**src/rtl/output_channel_tx_if.sv**
```systemverilog
// rtl/output_channel_tx_if.sv - crossbar-side and link-side signals of the output channel transmitter
// slave is the transmitter itself; master is whatever drives it (crossbar plus downstream ready).
interface output_channel_tx_if;
   logic [63:0] di;
   logic        we;
   logic        full;
   logic        so;
   logic [63:0] dout;
   logic        ri;
   logic        empty;
   logic        ovf;

   modport slave (
      input  di, we, ri,
      output full, so, dout, empty, ovf
   );

   modport master (
      output di, we, ri,
      input  full, so, dout, empty, ovf
   );
endinterface

```
**src/rtl/output_channel_tx.sv**
```systemverilog
// rtl/output_channel_tx.sv - router output port: packet FIFO driving a send/ready link
// Optional OUTPUT_CHANNEL_BYPASS_EN: an empty FIFO forwards a write straight to dout when ri is high.
module output_channel_tx #(
   parameter int DEPTH = 2,
   parameter int AW    = 1
) (
   input  logic               clk_i,
   input  logic               reset_i,
   output_channel_tx_if.slave bus
);
   localparam logic [AW:0] FULL_CNT = (AW+1)'(DEPTH);

   logic [63:0]   mem_q [DEPTH];
   logic [AW-1:0] wr_ptr_q, wr_ptr_d;
   logic [AW-1:0] rd_ptr_q, rd_ptr_d;
   logic [AW:0]   count_q, count_d;
   logic          so_q, so_d;
   logic [63:0]   dout_q, dout_d;
   logic          ovf_q, ovf_d;
   logic          full, empty, wr_en, pop, byp;

   // Status comes only from registered count, never from we or ri.
   assign full  = (count_q == FULL_CNT);
   assign empty = (count_q == '0);

   always_comb begin
      wr_ptr_d = wr_ptr_q;
      rd_ptr_d = rd_ptr_q;
      count_d  = count_q;
      dout_d   = dout_q;
      ovf_d    = ovf_q;
      so_d     = 1'b0;
      byp      = 1'b0;
`ifdef OUTPUT_CHANNEL_BYPASS_EN
      byp      = empty && bus.we && bus.ri;
`else
      byp      = 1'b0;
`endif
      // Accept uses full before the edge, so a same-edge pop never frees room.
      wr_en    = bus.we && !full && !byp;
      pop      = !empty && bus.ri;

      if (bus.we && full)
         ovf_d = 1'b1;
      if (wr_en)
         wr_ptr_d = wr_ptr_q + AW'(1);
      if (pop) begin
         rd_ptr_d = rd_ptr_q + AW'(1);
         dout_d   = mem_q[rd_ptr_q];
         so_d     = 1'b1;
      end else if (byp) begin
         dout_d   = bus.di;
         so_d     = 1'b1;
      end

      case ({wr_en, pop})
         2'b10:   count_d = count_q + (AW+1)'(1);
         2'b01:   count_d = count_q - (AW+1)'(1);
         default: count_d = count_q;
      endcase
   end

   always_ff @(posedge clk_i or posedge reset_i) begin
      if (reset_i) begin
         wr_ptr_q <= '0;
         rd_ptr_q <= '0;
         count_q  <= '0;
         so_q     <= 1'b0;
         dout_q   <= '0;
         ovf_q    <= 1'b0;
      end else begin
         wr_ptr_q <= wr_ptr_d;
         rd_ptr_q <= rd_ptr_d;
         count_q  <= count_d;
         so_q     <= so_d;
         dout_q   <= dout_d;
         ovf_q    <= ovf_d;
      end
   end

   always_ff @(posedge clk_i) begin
      if (wr_en)
         mem_q[wr_ptr_q] <= bus.di;
   end

   assign bus.full  = full;
   assign bus.empty = empty;
   assign bus.so    = so_q;
   assign bus.dout  = dout_q;
   assign bus.ovf   = ovf_q;
endmodule

```
**src/flat_wrapper.sv**
```systemverilog
// flat-port wrapper written by rule: the top's interface ports become plain ports
module output_channel_tx_flat 
#(
   parameter int DEPTH = 2,
   parameter int AW    = 1
)
  (clk_i, reset_i, bus_di, bus_we, bus_ri, bus_full, bus_so, bus_dout, bus_empty, bus_ovf);
  output_channel_tx_if bus_i ();
  input  logic clk_i;
  input  logic reset_i;
  input wire logic [$bits(bus_i.di)-1:0] bus_di;
  input wire logic [$bits(bus_i.we)-1:0] bus_we;
  input wire logic [$bits(bus_i.ri)-1:0] bus_ri;
  output wire logic [$bits(bus_i.full)-1:0] bus_full;
  output wire logic [$bits(bus_i.so)-1:0] bus_so;
  output wire logic [$bits(bus_i.dout)-1:0] bus_dout;
  output wire logic [$bits(bus_i.empty)-1:0] bus_empty;
  output wire logic [$bits(bus_i.ovf)-1:0] bus_ovf;
  assign bus_i.di = bus_di;
  assign bus_i.we = bus_we;
  assign bus_i.ri = bus_ri;
  assign bus_full = bus_i.full;
  assign bus_so = bus_i.so;
  assign bus_dout = bus_i.dout;
  assign bus_empty = bus_i.empty;
  assign bus_ovf = bus_i.ovf;
  output_channel_tx #(.DEPTH(DEPTH), .AW(AW)) u_core (.clk_i(clk_i), .reset_i(reset_i), .bus(bus_i));
endmodule
```
**config.mk**
```make
export PLATFORM = ihp-sg13g2
export DESIGN_NAME = output_channel_tx_flat
export DESIGN_NICKNAME = d
export VERILOG_FILES = /design/src/rtl/output_channel_tx_if.sv /design/src/rtl/output_channel_tx.sv /design/src/flat_wrapper.sv
export SDC_FILE = /design/constraint.sdc
export NUM_CORES = 1
export LEC_CHECK = 0
export ABC_CLOCK_PERIOD_IN_PS = 2300
export BUFFER_PORTS_ARGS = -buffer_cell sg13g2_buf_2
export CORE_MARGIN = 17
export CORE_UTILIZATION = 48
export DETAILED_ROUTE_END_ITERATION = 7
export PLACE_DENSITY = 0.71
export SYNTH_ARGS = -nofsm -noshare
export SYNTH_HDL_FRONTEND = slang
export SYNTH_SLANG_ARGS = --single-unit
```
**constraint.sdc**
```tcl
create_clock -name clk_i -period 2.3 [get_ports clk_i]
set_clock_uncertainty 0.2 [all_clocks]
set_input_delay 0.23 -clock clk_i [delete_from_list [all_inputs] [get_ports clk_i]]
set_output_delay 0.23 -clock clk_i [all_outputs]
set_load 0.01 [all_outputs]
```
**ihp-sg13g2_excerpts/config.mk**
```make
# From ihp-sg13g2/config.mk (excerpt)
# A value set with ?= is a default, which the design's own settings replace.
export DONT_USE_CELLS += \
sg13g2_lgcp_1 \
sg13g2_sighold \
sg13g2_slgcp_1 \
sg13g2_dfrbp_2
export CORE_MARGIN ?= 17.5
export PLACE_DENSITY ?= 0.65
export MIN_ROUTING_LAYER    ?= Metal2
export MAX_ROUTING_LAYER    ?= Metal5
```
**ihp-sg13g2_excerpts/tech.lef**
```lef
# From ihp-sg13g2/lef/sg13g2_tech.lef (excerpt)
LAYER Metal2
  TYPE ROUTING ;
  DIRECTION VERTICAL ;
  PITCH 0.48 ;
  WIDTH 0.20 ;
END Metal2
LAYER Metal3
  TYPE ROUTING ;
  DIRECTION HORIZONTAL ;
  PITCH 0.42 ;
  WIDTH 0.20 ;
END Metal3
LAYER Metal4
  TYPE ROUTING ;
  DIRECTION VERTICAL ;
  PITCH 0.48 ;
  WIDTH 0.20 ;
END Metal4
LAYER Metal5
  TYPE ROUTING ;
  DIRECTION HORIZONTAL ;
  PITCH 0.42 ;
  WIDTH 0.20 ;
END Metal5
# From ihp-sg13g2/lef/sg13g2_stdcell.lef (excerpt)
SITE CoreSite
  CLASS CORE ;
  SIZE 0.48 BY 3.78 ;
END CoreSite
```
**ihp-sg13g2_excerpts/setRC.tcl**
```tcl
# From ihp-sg13g2/setRC.tcl (excerpt)
# Resistance in kohm and capacitance in pF, per um of wire. Final timing uses extracted values instead.
set_layer_rc -layer Metal2 -resistance 2.53519E-03 -capacitance 1.69121E-04
set_layer_rc -layer Metal3 -resistance 1.54329E-03 -capacitance 1.82832E-04
set_layer_rc -layer Metal4 -resistance 6.31424E-04 -capacitance 1.66454E-04
set_layer_rc -layer Metal5 -resistance 6.84051E-04 -capacitance 8.57431E-05
set_wire_rc -signal -resistance 2.07259E-03 -capacitance 1.73072E-04
set_wire_rc -clock -resistance 2.48603E-03 -capacitance 1.44812E-04
```
**ihp-sg13g2_excerpts/cells.lib**
```liberty
/* An excerpt, not the whole library; the values are those that the flow read. It holds, for a
   selection of cell families, the type with the most instances after synthesis (run 1). Some cells
   of the worst setup path after synthesis (run 1) are included. Delay tables are given for some
   arcs of that path, cut to the rows and columns near its slews and loads. Where several tables fit
   an arc's edges, the slowest sets its delay; tables that set no delay on this path are left out.
   The other tables are samples, cut to their first index points. Everything else is left out. */
/* ihp-sg13g2/lib/sg13g2_stdcell_typ_1p20V_25C.lib */
library (sg13g2_stdcell_typ_1p20V_25C) {
  delay_model : table_lookup;
  capacitive_load_unit (1,pf);
  leakage_power_unit : "1pW";
  time_unit : "1ns";
  voltage_unit : "1V";
  nom_temperature : 25;
  nom_voltage : 1.2;
  operating_conditions (sg13g2_stdcell_typ_1p20V_25C) {
    process : 1;
    temperature : 25;
    voltage : 1.2;
  }
  power_lut_template (POWER_7x7ds1) {
    variable_1 : input_transition_time;
    variable_2 : total_output_net_capacitance;
  }
  lu_table_template (TIMING_DELAY_7x7ds1) {
    variable_1 : input_net_transition;
    variable_2 : total_output_net_capacitance;
  }
  power_lut_template (passive_POWER_7x1ds1) {
    variable_1 : input_transition_time;
  }
  cell (sg13g2_a21oi_1) {
    area : 9.072;
    cell_leakage_power : 114.477;
    pin (Y) {
      direction : "output";
      function : "!((A1*A2)+B1)";
    }
    pin (A1) {
      direction : "input";
      capacitance : 0.00301392;
      rise_capacitance : 0.00298592;
      fall_capacitance : 0.00304192;
    }
    pin (A2) {
      direction : "input";
      capacitance : 0.00304949;
      rise_capacitance : 0.00309582;
      fall_capacitance : 0.00300316;
    }
    pin (B1) {
      direction : "input";
      capacitance : 0.00287829;
      rise_capacitance : 0.0029488;
      fall_capacitance : 0.00280779;
    }
  }
  cell (sg13g2_buf_16) {
    area : 45.36;
    pin (X) {
      direction : "output";
      function : "A";
      timing () {
        related_pin : "A";
        timing_sense : positive_unate;
        timing_type : combinational;
        cell_rise (TIMING_DELAY_7x7ds1) {
          index_1 ("0.0186, 0.0966, 0.174");
          index_2 ("0.001, 0.3744, 0.624");
          values ( \
            "0.0559696, 0.129942, 0.174003", \
            "0.09361, 0.168776, 0.212744", \
            "0.118026, 0.195208, 0.238981" \
          );
        }
      }
    }
    pin (A) {
      direction : "input";
      capacitance : 0.0170499;
      rise_capacitance : 0.0173358;
      fall_capacitance : 0.016764;
    }
  }
  cell (sg13g2_dfrbpq_1) {
    area : 48.9888;
    cell_leakage_power : 510.516;
    pin (Q) {
      direction : "output";
      function : "IQ";
      timing () {
        related_pin : "CLK";
        timing_sense : non_unate;
        timing_type : rising_edge;
        cell_rise (TIMING_DELAY_7x7ds1) {
          index_1 ("0.0186, 0.0966");
          index_2 ("0.001, 0.0234");
          values ( \
            "0.156312, 0.221556", \
            "0.193883, 0.259702" \
          );
        }
      }
    }
    pin (CLK) {
      direction : "input";
      capacitance : 0.00276968;
      rise_capacitance : 0.00296935;
      fall_capacitance : 0.00253673;
      internal_power () {
        rise_power (passive_POWER_7x1ds1) {
          index_1 ("0.0186, 0.0966, 0.174");
          values ( \
            "0.0110468, 0.0106605, 0.0106869" \
          );
        }
      }
    }
    pin (D) {
      direction : "input";
      capacitance : 0.00141962;
      rise_capacitance : 0.00140953;
      fall_capacitance : 0.00142972;
    }
    pin (RESET_B) {
      direction : "input";
      capacitance : 0.00508666;
      rise_capacitance : 0.00509659;
      fall_capacitance : 0.00507838;
    }
    ff (IQ,IQN) {
      clear : "RESET_B'";
      clocked_on : "CLK";
      next_state : "D";
    }
  }
  cell (sg13g2_mux2_1) {
    area : 18.144;
    cell_leakage_power : 246.339;
    pin (X) {
      direction : "output";
      function : "(!S*A0)+(S*A1)";
      timing () {
        related_pin : "S";
        timing_sense : negative_unate;
        timing_type : combinational;
        when : "(A0 * !A1)";
        cell_fall (TIMING_DELAY_7x7ds1) {
          index_1 ("0.0186, 0.0966");
          index_2 ("0.001, 0.0234");
          values ( \
            "0.138607, 0.204684", \
            "0.171992, 0.237997" \
          );
        }
      }
      internal_power () {
        related_pin : "S";
        rise_power (POWER_7x7ds1) {
          index_1 ("0.0186, 0.0966");
          index_2 ("0.001, 0.0234, 0.039");
          values ( \
            "0.00907677, 0.00945737, 0.00948487", \
            "0.00898543, 0.00934673, 0.00940513" \
          );
        }
      }
    }
    pin (A0) {
      direction : "input";
      capacitance : 0.00278055;
      rise_capacitance : 0.00282301;
      fall_capacitance : 0.00273808;
    }
    pin (A1) {
      direction : "input";
      capacitance : 0.00288461;
      rise_capacitance : 0.0029269;
      fall_capacitance : 0.00284232;
    }
    pin (S) {
      direction : "input";
      capacitance : 0.00505031;
      rise_capacitance : 0.00509659;
      fall_capacitance : 0.00500403;
    }
  }
  cell (sg13g2_nor2b_2) {
    area : 12.7008;
    pin (Y) {
      direction : "output";
      function : "!(A+!B_N)";
      timing () {
        related_pin : "A";
        timing_sense : negative_unate;
        timing_type : combinational;
        cell_fall (TIMING_DELAY_7x7ds1) {
          index_1 ("0.0186, 0.0966");
          index_2 ("0.001, 0.0468, 0.078");
          values ( \
            "0.0200522, 0.0762119, 0.112291", \
            "0.0392955, 0.122412, 0.161426" \
          );
        }
      }
    }
    pin (A) {
      direction : "input";
      capacitance : 0.00567165;
      rise_capacitance : 0.00582798;
      fall_capacitance : 0.00551533;
    }
    pin (B_N) {
      direction : "input";
      capacitance : 0.00268047;
      rise_capacitance : 0.00272502;
      fall_capacitance : 0.00263592;
    }
  }
  cell (sg13g2_nor3_2) {
    area : 16.3296;
    pin (Y) {
      direction : "output";
      function : "!(A+B+C)";
      timing () {
        related_pin : "C";
        timing_sense : negative_unate;
        timing_type : combinational;
        cell_rise (TIMING_DELAY_7x7ds1) {
          index_1 ("0.0186, 0.0966");
          index_2 ("0.001, 0.0468");
          values ( \
            "0.0462979, 0.253526", \
            "0.0695274, 0.282839" \
          );
        }
      }
    }
    pin (A) {
      direction : "input";
      capacitance : 0.00575969;
      rise_capacitance : 0.00569391;
      fall_capacitance : 0.00582547;
    }
    pin (B) {
      direction : "input";
      capacitance : 0.0057518;
      rise_capacitance : 0.00575015;
      fall_capacitance : 0.00575344;
    }
    pin (C) {
      direction : "input";
      capacitance : 0.00557185;
      rise_capacitance : 0.00574315;
      fall_capacitance : 0.00540054;
    }
  }
  cell (sg13g2_o21ai_1) {
    area : 9.072;
    cell_leakage_power : 126.64;
    pin (Y) {
      direction : "output";
      function : "!((A1+A2)*B1)";
    }
    pin (A1) {
      direction : "input";
      capacitance : 0.00337155;
      rise_capacitance : 0.00346418;
      fall_capacitance : 0.00327892;
    }
    pin (A2) {
      direction : "input";
      capacitance : 0.0033406;
      rise_capacitance : 0.00352754;
      fall_capacitance : 0.00315366;
    }
    pin (B1) {
      direction : "input";
      capacitance : 0.00320963;
      rise_capacitance : 0.00329962;
      fall_capacitance : 0.00311964;
    }
  }
}
```
## Word-level counts from Yosys, hierarchy flattened

Memories as Yosys holds them, arrays and structs flattened. A register that Yosys moved wholly into a read port is not among the register bits.
Cells that the tools add are included.

| word-level totals | value |
|---|---|
| RAM bits | 128 |
| register bits | 6 |
| bits of input ports | 68 |
| logic and storage cells | 24 |
| memories kept | 1 |
| output and inout port bits | 68 |

| operators by class | value |
|---|---|
| add/sub/neg operators | 4 |
| mux-type cells | 4 |
| equality and inequality tests | 3 |
| reduce and logical (&&, ||, !) cells | 7 |

Memories:

| memory | depth | bits a word | rd ports | clocked after memory_dff | wr ports | line | RTL |
|---|---|---|---|---|---|---|---|
| u_core.mem_q | 2 | 64 | 1 | 1 | 1 | output_channel_tx.sv:13 | `logic [63:0] mem_q [DEPTH];` |

Operators by type and width:

| operator | count |
|---|---|
| equality test 2 bit, second input constant | 2 |
| case mux 2 bit (2 select lines) | 1 |
| logical AND 1 bit | 3 |
| two-way mux 1 bit | 3 |
| adder 1 bit, second input constant | 2 |
| adder 2 x 1 -> 2 bit, second input constant | 1 |
| equality test 2 x 1 -> 1 bit, second input constant | 1 |
| zero test 1 bit | 2 |
| zero test 2 bit | 1 |
| nonzero test 2 bit | 1 |
| subtractor 2 x 1 -> 2 bit, second input constant | 1 |

## Longest topological paths before layout

Gate-level depths: netlist (run 1).

| logic depth | value |
|---|---|
| depth after elaboration | 5 |
| mapped depth | 7 |
| mapped depth without buffers | 3 |

## Least setup slack after synthesis (run 1)

No wires, ideal clock.

| timing | value |
|---|---|
| path type | flip-flop to flip-flop |
| start | register u_core.count_q[0] |
| end | memory u_core.mem_q[1][10] |
| arrival time | 0.836 ns |
| path slack | 1.142 ns |
| clock period less this slack | 1.158 ns |
| path buffers | 3 |
| stages on the path, launching flop included | 7 |
| setup time | 0.122 ns |
| required time | 1.978 ns |
| cells stage by stage | dfrbpq_1 buf_16 nor2b_2 nor3_2 buf_16 buf_16 mux2_1 |

| on the way | value |
|---|---|
| word-level cells in the longest chain between the ends | 5 |

Ends and longest elaborated chain:

| item | line | RTL |
|---|---|---|
| start: declaration | output_channel_tx.sv:16 | `logic [AW:0] count_q, count_d;` |
| start signal: assignment | output_channel_tx.sv:74 | `count_q <= count_d;` |
| equality test 2 bit | output_channel_tx.sv:23 | `assign full = (count_q == FULL_CNT);` |
| named net bus_full | flat_wrapper.sv:14 | `output wire logic [$bits(bus_i.full)-1:0] bus_full;` |
| zero test 1 bit | output_channel_tx.sv:40 | `wr_en = bus.we && !full && !byp;` |
| logical AND 1 bit | output_channel_tx.sv:40 |  |
| two-way mux 1 bit | output_channel_tx.sv:82 | `if (wr_en)` |
| two-way mux 1 bit (not written as such) | output_channel_tx.sv:83 | `mem_q[wr_ptr_q] <= bus.di;` |
| end: declaration | output_channel_tx.sv:13 |  |

The timed path passes the listed nets, and every way through them passes these cells.

## Worst setup path after layout (run 1)

| timing | value |
|---|---|
| start | register u_core.count_q[0] |
| end | register u_core.dout_q[50] (netlist: u_core.bus.dout[50]), read port of u_core.mem_q |

| on the way | value |
|---|---|
| word-level cells in the longest chain between the ends | 3 |

Ends and longest elaborated chain:

| item | line | RTL |
|---|---|---|
| zero test 2 bit | output_channel_tx.sv:24 | `assign empty = (count_q == '0);` |
| zero test 1 bit | output_channel_tx.sv:41 | `pop = !empty && bus.ri;` |
| logical AND 1 bit | output_channel_tx.sv:41 |  |
| end: declaration | output_channel_tx.sv:18 | `logic [63:0] dout_q, dout_d;` |

No other way between the ends.
A chain may end at the register's enable or synchronous reset.

## Cells and area after synthesis (run 1), for the excerpt's cell types

Instances and area:

| cell type | count | total area (um^2) |
|---|---|---|
| dfrbpq_1 | 198 | 9,699.8 |
| mux2_1 | 120 | 2,177.3 |
| a21oi_1 | 67 | 607.8 |
| o21ai_1 | 67 | 607.8 |
| buf_16 | 15 | 680.4 |
| nor3_2 | 2 | 32.7 |
| nor2b_2 | 1 | 12.7 |
| types not in the excerpt (15) | 181 | 1,740.0 |
| total | 651 | 15,558.5 |

## Cell delays on the worst setup path before layout (run 1)

No wires, ideal clock.

| start of the path | value |
|---|---|
| path type | flip-flop to flip-flop |
| launch clock arrival | 0.0000 ns |

Arcs:

| cell type | arc | transitions | input transition (ns) | fanout | output load (pF) | cell delay (ns) | arrival at the output (ns) |
|---|---|---|---|---|---|---|---|
| dfrbpq_1 | CLK->Q | rise->rise | 0.0000 | 1 | 0.0173 | 0.1948 | 0.1948 |
| buf_16 | A->X | rise->rise | 0.0798 | 7 | 0.0247 | 0.0903 | 0.2851 |
| nor2b_2 | A->Y | rise->fall | 0.0230 | 6 | 0.0292 | 0.0567 | 0.3418 |
| nor3_2 | C->Y | fall->rise | 0.0628 | 1 | 0.0173 | 0.1346 | 0.4764 |
| buf_16 | A->X | rise->rise | 0.1474 | 10 | 0.1244 | 0.1349 | 0.6113 |
| buf_16 | A->X | rise->rise | 0.0493 | 10 | 0.0510 | 0.0807 | 0.6921 |
| mux2_1 | S->X | rise->fall | 0.0279 | 1 | 0.0014 | 0.1439 | 0.8359 |

| end of the path | value |
|---|---|
| arrival time | 0.8359 ns |
| required time | 1.9784 ns |
| path slack | 1.1424 ns |

==> impl_metrics.csv, run 1 <==
group,metric,value,unit
floorplan,rows,47,
global_route,grt_pass1_wl,41700,um
critical_path,slowest_delay,410,ps
global_route,grt_max_degree,17,
layout,drive_gt1_share,18.7,%
sta,timing.final.crit_share,73.3,%
routing,vias,5669,
global_route,grt_usage,7.89,%
critical_path,r2r-end,"u_core.bus.dout[50]",
run_status,violations,"max-fanout violations",
floorplan,num_tap_cells,0,
critical_path,r2r_setup_slack,610,ps
floorplan,die_area,45800,um^2
sta,rsz0062_at_grt,"false",
floorplan,die_w,214,um
yosys,syn_area,15600,um^2
critical_path,crit_start,"u_core.count_q[0]",
routing,viasPerCell,5.28,
sta,fin_ws,614,ps
clock_network,cts_setup_buffers,0,
clock_network,cts_buffers,49,
power,power_frac_seq,54.8,%
routing,wl_metal2,14000,um
yosys,yosys.area.top_type,"dfrbpq_1",
critical_path,end_kind,"register",
sta,setup_viol,0,
critical_path,cp.required,2340,ps
routing,initialDrtViolationCount,202,
yosys,ys.flop_type,"dfrbpq_1",
routing,metal4_length,226,um
power,cellLeakagePower,918,nW
yosys,netlist_top_cells_count,"dfrbpq_1, mux2_1, a21oi_1, o21ai_1, nor2b_1",
yosys,post-synth-top-area-fraction,62.3,%
clock_network,cts_num_sinks,198,
min_path,hold_class,"register to register",
routing,routed_wl,26800,um
clock_network,cts_htree_levels,5,
yosys,avgSynthCellArea,23.9,um^2
clock_network,cts_tree,"built",
critical_path,path_cells,"o21ai_1, buf_2, buf_1, buf_1, nand2_1, o21ai_1",
run_status,status,"finished with violations",
placement,dp_slack,616,ps
yosys,synth_top_cells_by_area,"dfrbpq_1, mux2_1, buf_16",
critical_path,critical_path_class,"register to register",
power,p_clk_share,22.9,%
critical_path,path_max_fanout,8,
power,p_sw,2.92,mW
layout,multi_input_comb_area,4740,um^2
layout,fillers,1511,
layout,seqCellArea,9700,um^2
sta,fmax,593,MHz
yosys,yosysWarnings,1,
placement,hpwl,19700,um
sta,tightestPinTransition,472,ps
power,p_int,10.7,mW
global_route,grt-ovfl-total,0,
power,switching_share,21.5,%
routing,postRouteAntennaNets,0,
critical_path,critPathLaunchType,"register",
sta,fin_setup_tns,0,ps
clock_network,clkTransAtPathRegs,30,ps
layout,syn_to_final_growth,28.0,%
sta,fin_crit,1690,ps
power,p_per_area,683,nW/um^2
sta,hold_viol,0,
yosys,yosysSeqAreaShare,62.3,%
floorplan,core_area,31900,um^2
critical_path,rr_startpoint,"u_core.count_q[0]",
sta,slew_headroom,81.2,%
placement,place_congestion,0.518,
placement,place.port_buffers,135,
routing,drc_errors,0,
clock_network,clock-root-buffer,"buf_8",
floorplan,initial_utilization,48.8,%
flow_run,drv_cap,0,
floorplan,die_y,214,um
critical_path,endpoint,"u_core.bus.dout[50]",
critical_path,arrival,1730,ps
yosys,synth_cell_type_count,22,
global_route,grt_pass1_vias,6240,
floorplan,io_pins,136,
critical_path,crit_slowest_cell,"o21ai_1",
sta,slew_viol_final,0,
clock_network,clock_latency,370,ps
routing,wl_metal3,12500,um
routing,wl_per_cell,24.9,um
routing,highest_layer,"Metal4",
yosys,yosys_register_bits,198,
global_route,antenna_found_initial,0,
sta,drv_fanout,1,
layout,nets,1138,
yosys,netlist_instances,651,
clock_network,cts_max_path_buffers,3,
power,ir_worst_vdd,4.72,mV
routing,dr.pass1.iters,4,
critical_path,reg2regPathDepth,6,
layout,antennaDiodeCount,0,
yosys,yosysMostFrequentCell,"dfrbpq_1",
power,comb_power_share,22.3,%
[worst max-delay path: cells and delay by family (launching register included)]
kind                   cells  cell delay (ps)
AO/OA/AOI/OAI              2              450
buffers and inverters      3              600
AND/OR/NAND/NOR            1               80
flip-flops                 1              230
[stage by stage]
| stage | area [um^2] | utilization (%) | power (mW) | hold WS (ps) | instances |
|---|---|---|---|---|---|
| floorplan | 16500 | - | 9.76 | 87.1 | 778 |
| global placement | 17300 | 54.2 | 10.4 | 72.0 | 952 |
| detailed placement | 17300 | 54.2 | 10.5 | 74.4 | 952 |
| CTS | 19900 | 62.4 | 13.7 | 81.5 | 1074 |
| global route | 19900 | 62.4 | 14.3 | 92.8 | 1074 |
| finish | 19900 | 62.4 | 13.6 | 79.5 | 1074 |
[power by group through the flow]
stage	Clock [mW]	Sequential [mW]	Combinational, mW
after floorplan	0	7.44	2.33
after global placement	0	7.48	2.90
after detailed placement	0	7.51	2.97
after CTS	3.15	7.48	3.07
after global routing	3.29	7.60	3.36
final	3.11	7.46	3.04
[layer usage]
metal   track usage [%]  up-vias
Metal5                0        -
Metal4                0        0
Metal3             13.8       36
Metal2             18.2     2524
Metal1                -     3109
[cell families (layout without fill, tap and decap cells)]
logic type / Yosys count / count (layout) / synth area share, %
XOR/XNOR: 2 / 2 / 0.187
other: 1 / 128 / 0.0466
AND/OR/NAND/NOR: 138 / 138 / 7.38
buffers and inverters: 49 / 345 / 7.13
flip-flops: 198 / 198 / 62.3
AO/OA/AOI/OAI: 135 / 135 / 7.90
multiplexers: 128 / 128 / 15.0
[timing repair]
| action | in CTS | in global routing |
|---|---|---|
| resized for setup | 0 | 0 |
| endpoints found under the hold margin | 132 | 0 |
| hold buffers | 67 | 0 |
| setup endpoints to repair | 0 | 0 |
[how the worst min path moves through the flow]
| stage | slack [ps] | endpoint | cells after the start | startpoint |
|---|---|---|---|---|
| 2_1_floorplan | 90 | u_core.bus.dout[0] | 2 | u_core.bus.dout[0] |
| 3_3_place_gp | 70 | u_core.bus.dout[17] | 2 | u_core.bus.dout[17] |
| 3_5_place_dp | 70 | u_core.bus.ovf | 1 | u_core.bus.ovf |
| 4_1_cts | 80 | u_core.bus.dout[7] | 2 | reset_i |
| 5_1_grt | 90 | u_core.bus.dout[53] | 2 | u_core.bus.dout[53] |
| 6_report | 80 | u_core.bus.dout[24] | 2 | u_core.bus.dout[24] |
[sequential cells by signal (all words and copies together), names as in the netlist]
| signal | cells |
|---|---|
| u_core.bus.dout | 64 |
| u_core.bus.ovf | 1 |
| u_core.bus.so | 1 |
| u_core.count_q | 2 |
| u_core.mem_q | 128 |
| u_core.rd_ptr_q | 1 |
| u_core.wr_ptr_q | 1 |
[cells in the final DEF, fill, tap and decap left out, types with 2 or more instances in the layout]
cell           instances
o21ai_1               67
buf_16                16
buf_8                 36
a21oi_1               67
tiehi                128
dfrbpq_1             198
inv_1                 10
nor3_2                 2
nand2_1               64
dlygate4sd3_1         67
mux2_1               120
mux2_2                 8
buf_1                 78
nor2b_1               65
buf_2                138
nor2_1                 3
xnor2_1                2
[cell type report]
type | instances | area share (%)
flip-flops and latches | 198 | 48.7
inverters | 4 | 0.109
clock inverters | 6 | 0.164
clock buffers | 49 | 7.55
tie cells | 128 | 4.67
multi-input cells | 403 | 23.8
repair buffers | 286 | 15.0
(Power assumes the default switching activity.)
==> run 2, diff against run 1 <==
Settings changed: ABC_CLOCK_PERIOD_IN_PS 2300 to 1540, PLACE_DENSITY 0.71 to 0.74.
Clock period 2.3 ns to 1.54 ns, I/O delays scaled along.
==> impl_metrics.csv, run 2 (synthesis gave the netlist of run 1 again) <==
group,metric,value,unit
sta,hold_viol,0,
floorplan,io_pins,136,
routing,vias,5604,
power,p_int,16.0,mW
global_route,grt-ovfl-total,0,
clock_network,cts_max_path_buffers,3,
power,switching_share,21.2,%
global_route,grt_pass1_wl,40900,um
clock_network,cts_htree_levels,5,
critical_path,arrival,1400,ps
routing,wl_metal2,13800,um
global_route,antenna_found_initial,0,
sta,fin_ws,184,ps
floorplan,core_area,31900,um^2
sta,slew_headroom,90.6,%
placement,placed_area,17400,um^2
sta,timing.final.crit_share,88.0,%
layout,postLayoutCellArea,20000,um^2
sta,fin_crit,1360,ps
placement,place.port_buffers,135,
routing,postRouteAntennaNets,0,
run_status,status,"finished with violations",
power,p_clk_share,22.7,%
critical_path,crit_start,"u_core.count_q[1]",
flow_run,drv_cap,0,
floorplan,rows,47,
routing,dr.pass1.iters,4,
layout,syn_to_final_growth,28.6,%
routing,initialDrtViolationCount,219,
layout,regMostFlops,"u_core.mem_q",
sta,setup_viol,0,
critical_path,cp.required,1590,ps
layout,antennaDiodeCount,0,
routing,routed_wl,26000,um
power,p_sw,4.32,mW
min_path,hold_class,"register to register",
clock_network,clock_latency,370,ps
critical_path,path_max_fanout,8,
placement,place_congestion,0.528,
floorplan,initial_utilization,48.8,%
power,power_frac_seq,54.9,%
routing,wl_metal3,12100,um
power,p_per_area,1020,nW/um^2
critical_path,critical_path_class,"register to register",
placement,dp_slack,48.4,ps
layout,drive_gt1_share,20.4,%
sta,rsz0062_at_grt,"false",
clock_network,cts_tree,"built",
sta,slew_viol_final,0,
sta,fmax,738,MHz
floorplan,die_area,45800,um^2
min_path,hp-start,"u_core.bus.dout[17]",
clock_network,cts_num_sinks,198,
power,cellLeakagePower,913,nW
power,comb_power_share,22.4,%
global_route,grt_usage,7.71,%
routing,metal4_length,73,um
layout,layout_common_cells,"dfrbpq_1, buf_2, tiehi, mux2_1, dlygate4sd3_1",
clock_network,clock-root-buffer,"buf_8",
floorplan,num_tap_cells,0,
global_route,grt_pass1_vias,6289,
layout,nets,1144,
layout,largest_register_ffs,128,
critical_path,critPathLaunchType,"register",
power,ir_worst_vdd,33.4,mV
routing,wl_per_cell,24.1,um
clock_network,cts_buffers,49,
floorplan,die_w,214,um
sta,fin_setup_tns,0,ps
critical_path,end_kind,"register",
layout,layout_commonest_cell,"dfrbpq_1",
sta,drv_fanout,1,
global_route,grt_max_degree,17,
clock_network,clkTransAtPathRegs,30,ps
run_status,violations,"max-fanout violations",
critical_path,rr_startpoint,"u_core.count_q[1]",
layout,postLayoutCoreUtil,62.7,%
placement,hpwl,19100,um
routing,viasPerCell,5.19,
sta,tightestPinTransition,236,ps
clock_network,cts_setup_buffers,0,
routing,drc_errors,0,
floorplan,die_y,214,um
[run 2: cell types whose count changed in the layout (fill, tap and decap cells not counted)]
cell,before,now
buf_1,78,65
inv_1,10,9
buf_2,138,154
buf_4,0,2
inv_2,0,1
dlygate4sd3_1,67,68
[run 2: power by group through the flow]
stage	Clock (mW)	Combinational, mW	Sequential (mW)
2_1_floorplan	0	3.48	11.1
6_report	4.61	4.55	11.2
3_3_place_gp	0	4.33	11.2
4_1_cts	4.67	4.57	11.2
5_1_grt	4.90	5.04	11.4
3_5_place_dp	0	4.42	11.2
[run 2: what timing repair did]
| action | 4_1_cts | 5_1_grt |
|---|---|---|
| hold endpoints to repair | 142 | 0 |
| resized for setup | 0 | 1 |
| setup endpoints to repair | 0 | 8 |
| hold buffers | 68 | 0 |
[run 2: final timing paths]
path | to | slack [ps] | depth (start not counted)
min in group asynchronous | u_core.bus.dout[6] | 260 | 3
max in group asynchronous | u_core.bus.dout[20] | 410 | 5
setup reg to reg | u_core.mem_q[1][27] | 180 | 6
hold / removal | u_core.bus.dout[17] | 80 | 2
hold reg to reg | u_core.bus.dout[17] | 80 | 2
setup / recovery | u_core.mem_q[1][27] | 180 | 6
[run 2: metal layers]
layer	vias to the layer above	track usage, %	part of all wire (%)
Metal4	0	0	0.28
Metal5	-	0	0
Metal2	2467	18.1	53
Metal1	3119	-	-
Metal3	18	13.2	46
[run 2: metrics by stage]
stage,hold slack (ps),power (mW),std cells
global route,91.1,21.3,1080
finish,79.5,20.3,1080
CTS,83.4,20.4,1080
detailed placement,74.7,15.7,957
global placement,70.8,15.5,956
floorplan,35.4,14.6,778
[run 2: layout make-up]
cell class / count / area (um^2)
clock buffers: 49 / 1500
inverters: 4 / 23.6
fillers: 1487 / 11900
multi-input cells: 403 / 4740
repair buffers: 292 / 3080
clock inverters: 6 / 32.7
tie cells: 128 / 929
flip-flops and latches: 198 / 9700
[run 2: worst max-delay path: stages (launching register included)]
cell and delay [ps]:
dfrbpq_1 210, nor2b_2 130, nor3_2 90, buf_4 150
buf_2 100, buf_2 150, mux2_1 190
==> run 3, diff against run 2 <==
Settings changed: ABC_AREA set to 1, SKIP_LAST_GASP set to 1.
==> impl_metrics.csv, run 3 <==
group,metric,value,unit
run_status,status,"finished with violations",
run_status,violations,"max-fanout violations",
yosys,yosys_register_bits,198,
floorplan,die_area,46500,um^2
clock_network,clkTransAtPathRegs,30,ps
yosys,ys.flop_type,"dfrbpq_1",
routing,routed_wl,27700,um
clock_network,clock-root-buffer,"buf_8",
routing,dr.pass1.iters,4,
clock_network,cts_max_path_buffers,3,
routing,metal4_length,426,um
floorplan,initial_utilization,49.3,%
sta,tightestPinTransition,240,ps
sta,setup_viol,0,
yosys,avgSynthCellArea,18.3,um^2
yosys,synth_cell_type_count,22,
sta,drv_fanout,1,
sta,rsz0062_at_grt,"false",
layout,drive_gt1_share,16.7,%
placement,place_congestion,0.500,
global_route,global_route.peak_usage_layer,"Metal2",
clock_network,clock_latency,370,ps
layout,postLayoutCoreUtil,63.2,%
global_route,antenna_found_initial,0,
routing,initialDrtViolationCount,259,
routing,viasPerCell,5.18,
critical_path,crit_slowest_cell,"dfrbpq_1",
global_route,gr-usage-metal3,12.1,%
floorplan,core_area,32100,um^2
sta,fin_setup_tns,0,ps
floorplan,io_pins,136,
routing,wl_metal2,15800,um
critical_path,critical_path_buf_inv_count,3,
global_route,grtUsagemetal4,0,%
floorplan,die_w,216,um
placement,dp_slack,146,ps
layout,largest_register_ffs,128,
sta,fin_ws,147,ps
power,ir_worst_vdd,9.64,mV
layout,regMostFlops,"u_core.mem_q",
critical_path,arrival,1430,ps
global_route,grt-ovfl-total,0,
clock_network,cts_htree_levels,5,
critical_path,critical_path_class,"register to register",
critical_path,path_delay_family,"buffers and inverters",
floorplan,die_y,216,um
layout,syn_to_final_growth,28.4,%
critical_path,cp.required,1580,ps
global_route,grt_pass1_wl,43300,um
sta,slew_viol_final,0,
floorplan,rows,47,
routing,vias,6709,
layout,layout_common_cells,"dfrbpq_1, o21ai_1, buf_2, nand2_1, tiehi",
global_route,grt_pass1_vias,6963,
critical_path,path_cells,"inv_2, a21oi_2, nand2b_2, buf_1, buf_1, o21ai_1",
clock_network,cts_num_sinks,198,
clock_network,hold_buffers,67,
yosys,netlist_instances,864,
clock_network,cts_buffers,49,
routing,postRouteAntennaNets,0,
sta,fin_crit,1390,ps
clock_network,cts_tree,"built",
placement,hpwl,20300,um
yosys,netlist_top_cells_count,"dfrbpq_1, o21ai_1, nand2_1",
critical_path,critPathLaunchType,"register",
placement,post-place-cells,1174,
flow_run,drv_cap,0,
yosys,yosysMostFrequentCell,"dfrbpq_1",
critical_path,path_max_fanout,8,
sta,slew_headroom,90.4,%
routing,drc_errors,0,
layout,antennaDiodeCount,0,
yosys,synth_top_cells_by_area,"dfrbpq_1, o21ai_1, nand2_1",
floorplan,num_tap_cells,0,
global_route,grtUsagemetal2,20.6,%
power,cellLeakagePower,890,nW
critical_path,slowest_delay,240,ps
global_route,grt_max_degree,17,
layout,nets,1360,
critical_path,cp_common_cell,"buf_1",
yosys,post-synth-top-area-fraction,61.3,%
min_path,hold_class,"register to register",
clock_network,cts_resized,0,
layout,layout_commonest_cell,"dfrbpq_1",
placement,place.port_buffers,135,
yosys,yosysWarnings,1,
routing,wl_per_cell,21.4,um
sta,timing.final.crit_share,90.4,%
critical_path,end_kind,"register",
yosys,yosysSeqAreaShare,61.3,%
clock_network,cts_setup_buffers,0,
global_route,grt_usage,7.96,%
sta,fmax,718,MHz
layout,fin_cells,1296,
power,p_per_area,1010,nW/um^2
yosys,syn_area,15800,um^2
routing,wl_metal3,11500,um
yosys,yosys.area.top_type,"dfrbpq_1",
sta,hold_viol,0,
[run 3: cell types whose count changed in the layout (fill, tap and decap cells not counted), sizes merged, moves of 64 or more]
cell,previous run,this run
inv,10,75
mux2,128,0
nand2,64,142
nand2b,1,65
nor2b,66,1
o21ai,67,193
[run 3: path summary, 6_finish.rpt]
check	from	endpoint	slack [ps]	cells after the start
min	u_core.mem_q[1][4]	u_core.mem_q[1][4]	80	2
min reg2reg	u_core.mem_q[1][4]	u_core.mem_q[1][4]	80	2
min in group asynchronous	reset_i	u_core.bus.dout[15]	280	3
max reg2reg	u_core.count_q[0]	u_core.mem_q[0][30]	150	6
max	u_core.count_q[0]	u_core.mem_q[0][30]	150	6
max in group asynchronous	reset_i	u_core.bus.dout[36]	440	5
[run 3: cells by family (layout without fill, tap and decap cells)]
group | Yosys count | count (layout) | share of synthesized area [%]
flops | 198 | 198 | 61.3
other cells | 1 | 128 | 0.0458
simple gates | 275 | 275 | 13.5
compound gates | 259 | 259 | 14.9
xor+xnor | 2 | 2 | 0.183
buf+inv | 129 | 434 | 10.1
[run 3: tightest hold or removal path: cells and delay by family (launching register included)]
family,cells,cell delay (ps)
AO/OA/AOI/OAI,1,40
AND/OR/NAND/NOR,1,40
flip-flops,1,170
[run 3: per-layer routing]
| metal | part of all wire (%) | vias up |
|---|---|---|
| Metal5 | 0 | - |
| Metal4 | 1.5 | 0 |
| Metal3 | 41 | 87 |
| Metal2 | 57 | 2942 |
| Metal1 | - | 3680 |
[run 3: area by class of cell]
cell class | instances | area [um^2]
timing repair buffer | 310 | 3260
sequential | 198 | 9700
inverter | 69 | 379
clock buffer | 49 | 1500
tie | 128 | 929
clock inverter | 6 | 32.7
multi-input combinational | 536 | 4520
fill | 1586 | 11800
[run 3: power by group]
| group | total, mW | switching [mW] | internal [mW] |
|---|---|---|---|
| sequential | 11.1 | 0.808 | 10.3 |
| combinational | 4.80 | 2.62 | 2.18 |
| clock | 4.63 | 1.53 | 3.09 |
| total | 20.6 | 4.96 | 15.6 |
[run 3: through the flow]
stage	area, um^2	hold slack (ps)	total power, mW
floorplan	16800	65.1	14.6
global placement	17700	71.0	15.7
detailed placement	17700	79.1	15.9
CTS	20300	87.7	20.7
global route	20300	96.0	21.6
finish	20300	83.9	20.6
